## config.mk

```make
export PLATFORM = ihp-sg13g2
export DESIGN_NAME = ow_scratchpad_reader
export DESIGN_NICKNAME = d
export VERILOG_FILES = /design/src/rtl/ow_scratchpad_reader.sv
export SDC_FILE = /design/constraint.sdc
export NUM_CORES = 1
export LEC_CHECK = 0
export BUFFER_PORTS_ARGS = -buffer_cell sg13g2_buf_2
export CORE_ASPECT_RATIO = 2
export CORE_MARGIN = 20
export CORE_UTILIZATION = 52
export DETAILED_ROUTE_END_ITERATION = 8
export PLACE_DENSITY = 0.78
export SETUP_SLACK_MARGIN = 0.1
export SLEW_MARGIN = 20
export SYNTH_ARGS = -nofsm -noshare
export SYNTH_HDL_FRONTEND = slang
export SYNTH_SLANG_ARGS = --single-unit
```

## constraint.sdc

```tcl
create_clock -name clk -period 1.4 [get_ports clk]
set_clock_uncertainty 0.1 [all_clocks]
set_input_delay 0 -clock clk [delete_from_list [all_inputs] [get_ports clk]]
set_output_delay 0 -clock clk [all_outputs]
set_load 0.01 [all_outputs]
```

## src/rtl/ow_scratchpad_reader.sv

```systemverilog
// 1-Wire master read engine: issues 8*NBYTES read slots, streams each sampled bit
// into an external CRC8 register, assembles the scratchpad and flags crc_ok.
module ow_scratchpad_reader #(
  parameter int NBYTES   = 9,
  parameter int T_LOW    = 100,
  parameter int T_SAMPLE = 650,
  parameter int T_SLOT   = 3500
) (
  input  logic                  clk,
  input  logic                  rst,
  input  logic                  i_start,
  input  logic                  i_dq_in,
  output logic                  o_dq_oe,
  output logic                  o_crc_rst,
  output logic                  o_crc_bit,
  output logic                  o_crc_en,
  input  logic [7:0]            i_crc_val,
  output logic [8*NBYTES-1:0]   o_data,
  output logic                  o_busy,
  output logic                  o_done,
  output logic                  o_crc_ok
);

  localparam int NBITS = 8 * NBYTES;
  localparam int CNT_W = $clog2(T_SLOT);
  localparam int IDX_W = (NBITS > 1) ? $clog2(NBITS) : 1;

  localparam logic [CNT_W-1:0] C_LOW_END  = CNT_W'(T_LOW - 1);
  localparam logic [CNT_W-1:0] C_SAMPLE   = CNT_W'(T_SAMPLE);
  localparam logic [CNT_W-1:0] C_SLOT_END = CNT_W'(T_SLOT - 1);
  localparam logic [CNT_W-1:0] C_CNT_ONE  = CNT_W'(1);
  localparam logic [IDX_W-1:0] C_LAST_BIT = IDX_W'(NBITS - 1);
  localparam logic [IDX_W-1:0] C_IDX_ONE  = IDX_W'(1);

  // IDLE wait start | CLR clear CRC | SLOT run read slots | CHECK latch crc_ok | DONE pulse done
  localparam logic [2:0] S_IDLE  = 3'd0;
  localparam logic [2:0] S_CLR   = 3'd1;
  localparam logic [2:0] S_SLOT  = 3'd2;
  localparam logic [2:0] S_CHECK = 3'd3;
  localparam logic [2:0] S_DONE  = 3'd4;

  logic [2:0]         r_state;
  logic [CNT_W-1:0]   r_cnt;
  logic [IDX_W-1:0]   r_idx;
  logic               r_dq_s1;
  logic               r_dq_s2;
  logic               r_dq_oe;
  logic               r_crc_rst;
  logic               r_crc_bit;
  logic               r_crc_en;
  logic [NBITS-1:0]   r_data;
  logic               r_busy;
  logic               r_done;
  logic               r_crc_ok;

  logic w_low_end;
  logic w_sample;
  logic w_slot_end;
  logic w_last_bit;

  assign w_low_end  = (r_cnt == C_LOW_END);
  assign w_sample   = (r_cnt == C_SAMPLE);
  assign w_slot_end = (r_cnt == C_SLOT_END);
  assign w_last_bit = (r_idx == C_LAST_BIT);

  // Idle-high line, so the synchronizer resets to 1.
  always_ff @(posedge clk) begin
    if (rst) begin
      r_dq_s1 <= 1'b1;
      r_dq_s2 <= 1'b1;
    end else begin
      r_dq_s1 <= i_dq_in;
      r_dq_s2 <= r_dq_s1;
    end
  end

  always_ff @(posedge clk) begin
    if (rst) begin
      r_state   <= S_IDLE;
      r_cnt     <= '0;
      r_idx     <= '0;
      r_dq_oe   <= 1'b0;
      r_crc_rst <= 1'b0;
      r_crc_bit <= 1'b0;
      r_crc_en  <= 1'b0;
      r_data    <= '0;
      r_busy    <= 1'b0;
      r_done    <= 1'b0;
      r_crc_ok  <= 1'b0;
    end else begin
      r_crc_rst <= 1'b0;
      r_crc_en  <= 1'b0;
      r_done    <= 1'b0;
      case (r_state)
        S_IDLE: begin
          if (i_start) begin
            r_state   <= S_CLR;
            r_busy    <= 1'b1;
            r_crc_ok  <= 1'b0;
            r_crc_rst <= 1'b1;
          end
        end
        S_CLR: begin
          r_idx   <= '0;
          r_cnt   <= '0;
          r_dq_oe <= 1'b1;
          r_state <= S_SLOT;
        end
        S_SLOT: begin
          if (w_sample) begin
            r_data[r_idx] <= r_dq_s2;
            r_crc_bit     <= r_dq_s2;
            r_crc_en      <= 1'b1;
          end
          // dq_oe is registered in step with cnt so it is high exactly for cnt 0..T_LOW-1.
          if (w_slot_end) begin
            if (w_last_bit) begin
              r_dq_oe <= 1'b0;
              r_state <= S_CHECK;
            end else begin
              r_idx   <= r_idx + C_IDX_ONE;
              r_cnt   <= '0;
              r_dq_oe <= 1'b1;
            end
          end else begin
            r_cnt <= r_cnt + C_CNT_ONE;
            if (w_low_end) begin
              r_dq_oe <= 1'b0;
            end
          end
        end
        S_CHECK: begin
          r_crc_ok <= (i_crc_val == 8'h00);
          r_done   <= 1'b1;
          r_busy   <= 1'b0;
          r_state  <= S_DONE;
        end
        S_DONE: begin
          r_state <= S_IDLE;
        end
        default: begin
          r_state <= S_IDLE;
          r_dq_oe <= 1'b0;
          r_busy  <= 1'b0;
        end
      endcase
    end
  end

  assign o_dq_oe   = r_dq_oe;
  assign o_crc_rst = r_crc_rst;
  assign o_crc_bit = r_crc_bit;
  assign o_crc_en  = r_crc_en;
  assign o_data    = r_data;
  assign o_busy    = r_busy;
  assign o_done    = r_done;
  assign o_crc_ok  = r_crc_ok;

endmodule

```

-- After elaboration in Yosys (flattened, before gate mapping)
Index checks and enable logic that the tools add are counted.
- equal/unequal tests: 14
- $add $sub $neg: 2
- div/mod/pow operators: 0
- mux-type cells: 24
- bitwise gates (word level): 4
- reduce and logical (&&, ||, !) cells: 16
- multipliers: 0
- shifts and indexed selects: 0
- order comparisons: 2
- operators with widths (operator ; number):
    72-bit bitwise mux ; 1
    12-bit 2-to-1 mux ; 2
    12-bit case mux with 2 select lines ; 1
    7-bit 2-to-1 mux ; 2
    7-bit case mux with 2 select lines ; 1
    12-bit by 1-bit adder with 12-bit output, second input constant ; 1
    12-bit by 10-bit == test with 1-bit output, second input constant ; 1
    12-bit == test, second input constant ; 1
    12-bit by 7-bit == test with 1-bit output, second input constant ; 1
    3-bit case mux with 4 select lines ; 1
    2-bit AND reduction ; 5
    1-bit 2-to-1 mux ; 9
    3-bit 2-to-1 mux ; 3
    8-bit logical NOT ; 1
    7-bit by 8-bit less-than comparator with 1-bit output, second input constant ; 1
    2-bit inequality test, second input constant ; 4
    7-bit by 1-bit adder with 7-bit output, second input constant ; 1
    1-bit demux with 7-bit select ; 1
    7-bit == test, second input constant ; 1
    7-bit by 1-bit greater-or-equal comparator with 1-bit output, second input constant ; 1
    3-bit by 2-bit == test with 1-bit output, second input constant ; 2
    3-bit inequality test, second input constant ; 2
    3-bit AND reduction ; 2
    3-bit OR reduction ; 2
    other kinds (9) ; 15
- memories kept: 0
- output and inout port bits: 79
- word-level logic and storage cells: 75
- bits in writable memories: 0
- ROM bits: 0
- bits in latches: 0
- input bits: 12
- register bits: 103

-- Longest topological paths before layout
Gate-level depths: netlist (run 1).
- depth after elaboration: 5
- depth in mapped cells: 9
- mapped depth without buffers: 5

-- Worst setup path before layout (run 1)
OpenSTA, ideal clock, no wires.
- path type: flip-flop to flip-flop
- start: register r_cnt[2]
- end: register r_idx[3]
- setup time: 0.122 ns
- data required time: 1.178 ns
- clock period less this slack: 1.303 ns
- data arrival time: 1.081 ns
- stages on the path, launching flop included: 8
- path slack: 0.097 ns
- cell sequence: dfrbpq_1 buf_8 nand2b_2 nor3_2 nand4_1 buf_2 a21oi_1 mux2_1
- longest elaborated chain between the ends: 3
- RTL lines (item ; RTL line ; source):
    start, declared ; 43 ; logic [CNT_W-1:0] r_cnt;
    start signal, assigned ; 126 ; r_cnt <= r_cnt + C_CNT_ONE;
    12-bit == test ; 63 ; assign w_slot_end = (r_cnt == C_SLOT_END);
    2-bit inequality test (no source line) ; -- ;
    3-bit AND reduction (no source line) ; -- ;
    end signal, assigned ; 121 ; r_idx <= r_idx + C_IDX_ONE;
    end, declared ; 44 ; logic [IDX_W-1:0] r_idx;
No other way between the ends.
A chain may end at the register's enable or synchronous reset.

-- Worst setup path in the final report (run 1)
- start: register r_cnt[8]
- end: register r_data[9] (netlist: o_data[9])
- longest elaborated chain between the ends: 2
- RTL lines (item ; RTL line ; source):
    12-bit by 10-bit == test with 1-bit output ; 62 ; assign w_sample = (r_cnt == C_SAMPLE);
    2-bit AND reduction (no source line) ; -- ;
    end signal, assigned by index ; 111 ; r_data[r_idx] <= r_dq_s2;
    end, declared ; 51 ; logic [NBITS-1:0] r_data;
No other way between the ends.

==> results of run 1 <==
==> flip-flops by register name (all words and copies together) (netlist names) <==
name       count
r_dq_s2        1
r_cnt         12
o_crc_bit      1
o_crc_rst      1
r_dq_s1        1
o_crc_en       1
o_dq_oe        1
o_busy         1
o_done         1
r_state        3
r_idx          7
o_data        72
o_crc_ok       1
==> what timing repair did <==
item / CTS / global route
pin swaps: 136 / 85
setup buffers: 19 / 29
hold buffers: 11 / 0
setup endpoints to repair: 89 / 94
gates resized for setup: 59 / 66
gates cloned: 0 / 0
endpoints found under the hold margin: 15 / 0
==> cell families after synthesis <==
| logic type | after synthesis | synth area share [%] |
|---|---|---|
| flops | 103 | 48.4 |
| simple gates | 284 | 25.1 |
| other cells | 1 | 0.0696 |
| mux | 6 | 1.04 |
| buf+inv | 90 | 8.71 |
| xor+xnor | 1 | 0.139 |
| compound gates | 187 | 16.6 |
==> through the flow <==
| step | setup slack (ps) | hold WS [ps] | util, % | instances | power (uW) |
|---|---|---|---|---|---|
| 2_1_floorplan | 116 | -2.06 | - | 774 | 4220 |
| 3_3_place_gp | -26.2 | 66.2 | 63.6 | 938 | 4310 |
| 3_5_place_dp | -63.7 | 65.3 | 63.6 | 938 | 4310 |
| 4_1_cts | 14.9 | 131 | 72.4 | 994 | 6940 |
| 5_1_grt | -189 | 163 | 76.0 | 1023 | 7180 |
| 6_report | -88.5 | 167 | 76.0 | 1023 | 7010 |
==> power by group through the flow <==
stage,combinational (uW),sequential (uW),clock [uW]
floorplan,170,4050,0
global placement,254,4050,0
detailed placement,261,4050,0
CTS,287,4020,2640
global route,395,4020,2770
finish,364,4020,2630
==> critical path, stage by stage (launching register included) <==
cell	delay [ps]
sg13g2_dfrbpq_2	190
sg13g2_or3_1	190
sg13g2_nor3_2	130
sg13g2_buf_1	110
sg13g2_nand3_1	100
sg13g2_buf_4	130
sg13g2_buf_16	90
sg13g2_buf_16	80
sg13g2_o21ai_1	120
sg13g2_a21oi_1	110
==> layout make-up <==
class	instances	area, um2	share of cell area (%)
clock buffer	17	749	5.02
clock inverter	9	49.0	0.328
inverter	10	56.2	0.377
multi-input combinational	478	4650	31.2
sequential	103	5060	33.9
tie	103	748	5.01
timing repair buffer	303	3610	24.2
==> Yosys cell counts, drive strengths merged <==
master | count | area (um2)
dfrbpq | 103 | 5050
nand4 | 62 | 675
o21ai | 84 | 762
nor2b | 5 | 45.4
inv | 10 | 56.2
a22oi | 1 | 10.8
nor2 | 35 | 258
a21oi | 97 | 885
and4 | 1 | 14.5
nand3b | 2 | 25.4
xnor2 | 1 | 14.5
buf | 80 | 853
mux2 | 6 | 109
and2 | 10 | 90.7
nor4 | 9 | 120
and3 | 4 | 50.8
nand2b | 11 | 105
nand3 | 32 | 290
nor3 | 21 | 212
nand2 | 70 | 508
tiehi | 1 | 7.26
or3 | 4 | 50.8
or4 | 2 | 29.0
a221oi | 4 | 58.1
a21o | 1 | 12.7
or2 | 16 | 145
==> layer usage <==
| metal | up-vias | global-route usage (%) | part of all wire (%) |
|---|---|---|---|
| Metal5 | - | 0 | 0.15 |
| Metal4 | 9 | 1.00 | 14 |
| Metal2 | 3103 | 32.0 | 53 |
| Metal1 | 3069 | - | - |
| Metal3 | 567 | 12.4 | 33 |
==> worst max path at each step <==
stage	start	cells past startpoint	slack [ps]	to
CTS	r_cnt[8]	6	10	o_data[61]
global route	r_cnt[8]	9	-190	o_data[9]
detailed placement	r_state[2]	7	-60	o_data[45]
finish	r_cnt[8]	9	-90	o_data[9]
global placement	r_state[1]	7	-30	o_dq_oe
floorplan	r_cnt[2]	7	120	r_idx[3]
==> cell usage in the layout, fill, tap and decap left out, drive strengths merged, types with 4 or more instances in the layout <==
cell type      n
nor2b          5
inv           19
o21ai         84
nand3         32
mux2           6
or2           16
nor2          35
nand2b        11
a21oi         97
dlygate4sd3   11
and3           4
nand4         62
and2          10
buf          309
nand2         70
dfrbpq       103
tiehi        103
nor3          21
nor4           9
a221oi         4
or3            4
==> impl_metrics.py, run 1 <==
metrics = {
    "hold_path": {
        "holdPathEnd": "r_cnt[9]",
        "timing.hold.worst.class": "in2reg",
        "launch_point_of_the_worst_hold_path": "rst",
        "count_of_cells_along_the_worst_hold_path": 3,
    },
    "sta": {
        "worst-slew-pin-transition_ps": 287,
        "hold_violations": 0,
        "max-slew-margin-rel_pct": 88.6,
        "fmax_achieved_mhz": 672,
        "drv_fanout": 1,
        "rsz0062_at_grt": "yes",
        "period_minus_slack_ps": 1490,
        "total_neg_setup_slack_ps": -1970,
        "min_period_over_period_pct": 106,
        "max_slew_vio_count": 0,
        "finalSetupViolCount": 57,
        "post-route-worst-setup-slack_ps": -88.5,
    },
    "logic_synthesis": {
        "synth.ff_latch_count": 103,
        "count_of_mapped_cells_out_of_synthesis": 672,
        "synth_sequential_area_ratio_pct": 48.4,
        "yosys_cell_types": 36,
        "yosys_warnings": 1,
        "post_synth.cell_area_avg_um2": 15.5,
        "post_synth_instance_area_um2": 10400,
    },
    "route": {
        "detailroute.wirelength.metal3_um": 9730,
        "routed-via-count": 6748,
        "wl_per_cell_um": 28.7,
        "drc_errors": 0,
        "detail_route.iter0.violations": 626,
        "firstDrtPassIters": 5,
        "detailroute.wirelength.metal4_um": 3990,
        "drt.antenna.violating_nets": 0,
        "drt-metal2-wl_um": 15600,
        "routed_via_density": 6.60,
        "routed_wl_um": 29300,
    },
    "placement": {
        "detailedPlacementHpwl_um": 19400,
        "gp_congestion": 0.542,
        "postPlaceCellArea_um2": 12500,
        "numPortBuffers": 90,
    },
    "floorplan": {
        "top_level_ports": 91,
        "design.core.area_um2": 19600,
        "floorplan.rows": 52,
        "initial_utilization_pct": 53.2,
        "die_area_um2": 33700,
        "taps": 0,
        "floorplan.die.width_um": 140,
        "die_height_um": 240,
    },
    "cts": {
        "ctsHtreeMaxLevel": 4,
        "clk_pin_slew_worst_paths_ps": 30,
        "insertion_delay_ps": 310,
        "clock_tree_root_driver_cell": "sg13g2_buf_8",
        "tritoncts_sink_count": 103,
        "clock_tree_from_tritoncts": "built",
        "cts_inserted_buffers": 17,
        "cts_max_path_buffers": 2,
    },
    "worst_setup_path": {
        "critical_path.endpoint_type": "register",
        "worst-r2r-setup-slack_ps": -90,
        "required_ps": 1470,
        "timing.critical_path.from_type": "register",
        "worst-endpoint-arrival_ps": 1560,
        "rr_startpoint": "r_cnt[8]",
        "cp_max_fo": 7,
        "path_class": "reg2reg",
        "timing.reg2reg.worst_path_depth": 9,
        "worst_r2r_endpoint": "o_data[9]",
    },
    "power": {
        "power.leakage_uw": 0.432,
        "reg_power_share_pct": 57.3,
        "swShare_pct": 16.2,
        "clkPwrFrac_pct": 37.5,
        "power.net_switching_uw": 1140,
        "internal_power_uw": 5880,
        "power_per_cell_area_nw_per_um2": 470,
        "vdd.ir_drop.worst_uv": 6170,
        "p_comb_share_pct": 5.2,
    },
    "layout": {
        "diodes": 0,
        "final_layout_size_suffix_gt1_share_pct": 23.6,
        "num-nets-final": 1028,
        "synthToLayoutAreaGrowth_pct": 43.0,
        "fillers": 751,
        "finalInstanceArea_um2": 14900,
    },
    "run_status": {
        "failing_checks": "max-fanout violations, negative setup slack",
        "outcome": "finished, violations left",
    },
    "global_route": {
        "grt_remaining_overflow": 0,
        "first_global_vias": 5816,
        "largest_net_degree_at_the_start_of_global_routing": 17,
        "grt_antenna_before_repair": 0,
        "grt_pass1_wl_um": 40500,
        "track_usage_pct": 10.7,
    },
    "job": {
        "drv_cap": 0,
    },
}
Power figures use the tool's default switching activity.
==> run 2: changes to the inputs <==
- RECOVER_POWER: default -> 50
==> impl_metrics.py, run 2 (synthesis gave the netlist of run 1 again) <==
metrics = {
    "run_status": {
        "outcome": "finished, violations left",
        "failing_checks": "max-fanout violations, negative setup slack",
    },
    "route": {
        "wl_per_cell_um": 28.5,
        "drt.antenna.violating_nets": 0,
        "drt-metal2-wl_um": 15200,
        "routed_via_density": 6.61,
        "drc_errors": 0,
        "firstDrtPassIters": 7,
        "detailroute.wirelength.metal3_um": 9640,
        "detail_route.iter0.violations": 696,
        "routed-via-count": 6759,
        "detailroute.wirelength.metal4_um": 4220,
        "routed_wl_um": 29200,
    },
    "power": {
        "power.leakage_uw": 0.431,
        "p_comb_share_pct": 5.2,
        "vdd.ir_drop.worst_uv": 6160,
        "internal_power_uw": 5880,
        "clkPwrFrac_pct": 37.5,
        "reg_power_share_pct": 57.4,
        "swShare_pct": 16.1,
        "power_per_cell_area_nw_per_um2": 473,
        "design_power_total_uw": 7010,
        "power.net_switching_uw": 1130,
    },
    "cts": {
        "cts_inserted_buffers": 17,
        "cts_max_path_buffers": 2,
        "insertion_delay_ps": 310,
        "tritoncts_sink_count": 103,
        "clock_tree_from_tritoncts": "built",
        "ctsHtreeMaxLevel": 4,
        "clk_pin_slew_worst_paths_ps": 30,
        "clock_tree_root_driver_cell": "sg13g2_buf_8",
    },
    "sta": {
        "post-route-worst-setup-slack_ps": -112,
        "drv_fanout": 1,
        "finalSetupViolCount": 50,
        "period_minus_slack_ps": 1510,
        "hold_violations": 0,
        "fmax_achieved_mhz": 661,
        "rsz0062_at_grt": "yes",
        "min_period_over_period_pct": 108,
        "max-slew-margin-rel_pct": 88.2,
        "worst-slew-pin-transition_ps": 295,
        "fin_worst_hold_slack_ps": 168,
        "max_slew_vio_count": 0,
    },
    "worst_setup_path": {
        "critPathMaxStageDelay_ps": 190,
        "cp_max_fo": 7,
        "crit_chain": "or3_1 > nor3_2 > buf_1 > nand3_1 > buf_4 > buf_16 > buf_16 > o21ai_1 > a21oi_1",
        "critPathSlowestCell": "sg13g2_dfrbpq_2",
        "path_class": "reg2reg",
        "worst-endpoint-arrival_ps": 1580,
        "crit_top_cell": "sg13g2_buf_16",
        "timing.critical_path.from_type": "register",
        "critical_path.endpoint_type": "register",
        "required_ps": 1470,
    },
    "global_route": {
        "grt_remaining_overflow": 0,
        "grt_antenna_before_repair": 0,
        "first_global_vias": 5816,
        "grt_pass1_wl_um": 40500,
        "track_usage_pct": 10.7,
        "largest_net_degree_at_the_start_of_global_routing": 17,
    },
    "layout": {
        "max_reg_flops": 72,
        "num-nets-final": 1028,
        "final_layout_size_suffix_gt1_share_pct": 18.5,
        "area.sequential_um2": 5060,
        "layout_common_cells": "171 x sg13g2_buf_1, 103 x sg13g2_tiehi, 93 x sg13g2_dfrbpq_1",
        "layout.cells.most_common": "sg13g2_buf_1",
        "multi_input_area_um2": 4650,
        "synthToLayoutAreaGrowth_pct": 42.1,
        "diodes": 0,
        "fillers": 781,
        "utilization_pct": 75.6,
    },
    "floorplan": {
        "die_area_um2": 33700,
        "floorplan.rows": 52,
        "taps": 0,
        "floorplan.die.width_um": 140,
        "initial_utilization_pct": 53.2,
        "design.core.area_um2": 19600,
        "top_level_ports": 91,
        "die_height_um": 240,
    },
    "hold_path": {
        "timing.hold.worst.class": "in2reg",
    },
    "placement": {
        "pre_cts_ws_ps": -63.7,
        "detailedPlacementHpwl_um": 19400,
        "gp_congestion": 0.542,
        "numPortBuffers": 90,
    },
    "job": {
        "drv_cap": 0,
    },
}
-- run 2: changes by cell type in the layout (fill, tap and decap cells not counted) --
cell,delta
sg13g2_buf_1,+52
sg13g2_buf_2,-52
-- run 2: timing repair --
action / in CTS / in global routing
pin swaps: 136 / 85
setup buffers: 19 / 29
gates cloned: 0 / 0
endpoints found under the setup margin: 89 / 94
endpoints found under the hold margin: 15 / 0
gates resized for setup: 59 / 66
hold buffers: 11 / 0
-- run 2: cell type report --
| class | count | share of cell area, % |
|---|---|---|
| flip-flops and latches | 103 | 34.1 |
| multi-input cells | 478 | 31.4 |
| repair buffers | 303 | 23.7 |
| clock buffers | 17 | 5.05 |
| tie cells | 103 | 5.04 |
| inverters | 10 | 0.379 |
| clock inverters | 9 | 0.330 |
-- run 2: worst max-delay path, delay by kind of cell (launching register included) --
kind            cells  cell delay, ps
flops               1             190
compound gates      2             260
simple gates        3             420
buf+inv             4             410
-- run 2: stage by stage --
step           TNS [ps]  instance area [um2]  std cells
5_1_grt           -7120                14800       1023
6_report          -1710                14800       1023
3_3_place_gp      -38.7                12500        938
3_5_place_dp       -420                12500        938
4_1_cts               0                14200        994
2_1_floorplan         0                11200        774
-- run 2: final timing paths --
kind              startpoint   endpoint  slack (ps)  depth (start not counted)
setup / recovery    r_cnt[8]  o_data[9]        -110                          9
hold / removal           rst   r_cnt[9]         170                          3
setup reg to reg    r_cnt[8]  o_data[9]        -110                          9
hold reg to reg      r_dq_s1    r_dq_s2         190                          1
-- run 2: layer usage --
layer	up-vias	part of all wire [%]	track usage [%]
Metal2	3090	52	32.0
Metal3	593	33	12.4
Metal1	3068	-	-
Metal4	8	14	1.00
Metal5	-	0.23	0
-- run 2: power groups by stage --
| stage | combinational (uW) | sequential, uW | clock, uW |
|---|---|---|---|
| 2_1_floorplan | 170 | 4050 | 0 |
| 3_3_place_gp | 254 | 4050 | 0 |
| 3_5_place_dp | 261 | 4050 | 0 |
| 4_1_cts | 287 | 4020 | 2640 |
| 5_1_grt | 394 | 4020 | 2770 |
| 6_report | 361 | 4020 | 2630 |
==> run 3: changes to the inputs <==
- BUFFER_PORTS_ARGS: -buffer_cell sg13g2_buf_2 -> default
- CORE_UTILIZATION: 52 -> 57
- DONT_BUFFER_PORTS: default -> 1
==> impl_metrics.py, run 3 (synthesis gave the netlist of run 1 again) <==
metrics = {
    "floorplan": {
        "floorplan.die.width_um": 136,
        "top_level_ports": 91,
        "design.core.area_um2": 17600,
        "initial_utilization_pct": 59.3,
        "taps": 0,
        "die_height_um": 231,
        "die_area_um2": 31400,
        "floorplan.rows": 49,
    },
    "worst_setup_path": {
        "crit_chain": "or2_1 > nor2_1 > buf_1 > nand2_1 > o21ai_1 > a21oi_1",
        "critPathMaxStageDelay_ps": 230,
        "path_class": "reg2reg",
        "critPathSlowestCell": "sg13g2_dfrbpq_1",
        "timing.critical_path.from_type": "register",
        "worst-endpoint-arrival_ps": 1540,
        "rr_startpoint": "r_idx[3]",
        "cp_max_fo": 8,
        "required_ps": 1470,
        "worst-r2r-setup-slack_ps": -70,
        "timing.reg2reg.worst_path_depth": 6,
        "worst_r2r_endpoint": "o_data[52]",
        "critical_path.endpoint_type": "register",
    },
    "layout": {
        "num-nets-final": 911,
        "diodes": 0,
        "final_layout_size_suffix_gt1_share_pct": 14.7,
        "fillers": 622,
        "layout.cells.most_common": "sg13g2_tiehi",
        "multi_input_area_um2": 4580,
        "layout_common_cells": "103 x sg13g2_tiehi, 99 x sg13g2_dfrbpq_1, 91 x sg13g2_a21oi_1",
        "synthToLayoutAreaGrowth_pct": 33.2,
        "utilization_pct": 78.9,
        "area.sequential_um2": 5050,
        "finish.cell_count_without_fillers": 906,
        "max_reg_flops": 72,
    },
    "global_route": {
        "grt_pass1_wl_um": 38400,
        "grt_remaining_overflow": 0,
        "largest_net_degree_at_the_start_of_global_routing": 102,
        "grt_antenna_before_repair": 0,
        "first_global_vias": 5403,
        "track_usage_pct": 10.9,
    },
    "cts": {
        "clock_tree_root_driver_cell": "sg13g2_buf_8",
        "clock_tree_from_tritoncts": "built",
        "insertion_delay_ps": 310,
        "cts_max_path_buffers": 2,
        "clk_pin_slew_worst_paths_ps": 30,
        "cts_inserted_buffers": 17,
        "tritoncts_sink_count": 103,
        "ctsHtreeMaxLevel": 4,
    },
    "power": {
        "power_per_cell_area_nw_per_um2": 500,
        "vdd.ir_drop.worst_uv": 6620,
        "power.leakage_uw": 0.359,
        "design_power_total_uw": 6950,
    },
    "hold_path": {
        "timing.hold.worst.class": "in2reg",
        "launch_point_of_the_worst_hold_path": "rst",
        "holdPathEnd": "r_dq_s1",
        "count_of_cells_along_the_worst_hold_path": 2,
    },
    "route": {
        "routed_wl_um": 27500,
        "routed-via-count": 6333,
        "firstDrtPassIters": 4,
        "drc_errors": 0,
        "routed_via_density": 6.99,
        "drt.antenna.violating_nets": 0,
        "detail_route.iter0.violations": 609,
        "wl_per_cell_um": 30.3,
    },
    "sta": {
        "hold_violations": 0,
        "min_period_over_period_pct": 105,
        "total_neg_setup_slack_ps": -651,
        "post-route-worst-setup-slack_ps": -66.3,
        "max_slew_vio_count": 0,
        "worst-slew-pin-transition_ps": 273,
        "finalSetupViolCount": 32,
        "period_minus_slack_ps": 1470,
        "max-slew-margin-rel_pct": 89.1,
        "rsz0062_at_grt": "yes",
        "fmax_achieved_mhz": 682,
        "drv_fanout": 2,
    },
    "run_status": {
        "outcome": "finished, violations left",
        "failing_checks": "max-fanout violations, negative setup slack",
    },
    "placement": {
        "detailedPlacementHpwl_um": 18000,
        "placedCellCount": 821,
        "numPortBuffers": 0,
        "gp_congestion": 0.529,
    },
    "job": {
        "drv_cap": 0,
    },
}
run 3: cell count changes in the layout (fill, tap and decap cells not counted), moves of 5 or more:
| cell | delta |
|---|---|
| sg13g2_dfrbpq_2 | -6 |
| sg13g2_dfrbpq_1 | +6 |
| sg13g2_a21oi_1 | +5 |
| sg13g2_buf_2 | -36 |
| sg13g2_a21oi_2 | -5 |
| sg13g2_buf_1 | -85 |
| sg13g2_dlygate4sd3_1 | +7 |
run 3: per-layer routing:
metal / routed length, um / share of wire [%] / GRT usage [%]
Metal5: 49 / 0.18 / 0
Metal4: 3650 / 13 / 0.652
Metal3: 9760 / 36 / 13.2
Metal2: 14000 / 51 / 31.8
run 3: timing repair:
| action | CTS | global route |
|---|---|---|
| pin swaps | 103 | 103 |
| gates resized for setup | 69 | 30 |
| setup buffers | 24 | 14 |
| hold buffers | 13 | 8 |
| hold endpoints to repair | 101 | 92 |
| setup endpoints to repair | 91 | 96 |
run 3: power by group:
part	internal (uW)	switching, uW
sequential	4010	15.9
combinational	112	201
clock	1730	881
run 3: cell type report:
| type | instances | share of cell area (%) |
|---|---|---|
| Sequential cell | 103 | 36.4 |
| Multi-Input combinational cell | 478 | 32.9 |
| Timing Repair Buffer | 186 | 19.2 |
| Clock buffer | 17 | 5.39 |
| Tie cell | 103 | 5.38 |
| Inverter | 10 | 0.405 |
| Clock inverter | 9 | 0.353 |
run 3: how the worst max path moves through the flow:
stage,from,endpoint,slack (ps),cells past startpoint
final,r_idx[3],o_data[52],-70,6
after global routing,r_state[2],o_data[17],-200,10
after CTS,r_cnt[10],o_data[40],40,9
after detailed placement,r_state[0],o_data[62],-180,8
after global placement,r_state[1],o_data[22],-10,7
after floorplan,r_cnt[2],r_idx[3],120,7
run 3: per-stage QoR:
step / hold slack (ps) / area [um2] / setup WS, ps
after floorplan: -2.06 / 11200 / 116
after global placement: 7.65 / 11500 / -12.4
after detailed placement: 8.19 / 11600 / -179
after CTS: -277 / 13300 / 37.9
after global routing: 23.6 / 13900 / -196
final: 61.3 / 13900 / -66.3
run 3: worst max-delay path, delay by kind of cell (launching register included):
family                 cells  cell delay [ps]
AND/OR/NAND/NOR            3              580
AO/OA/AOI/OAI              2              240
flip-flops                 1              230
buffers and inverters      1              200
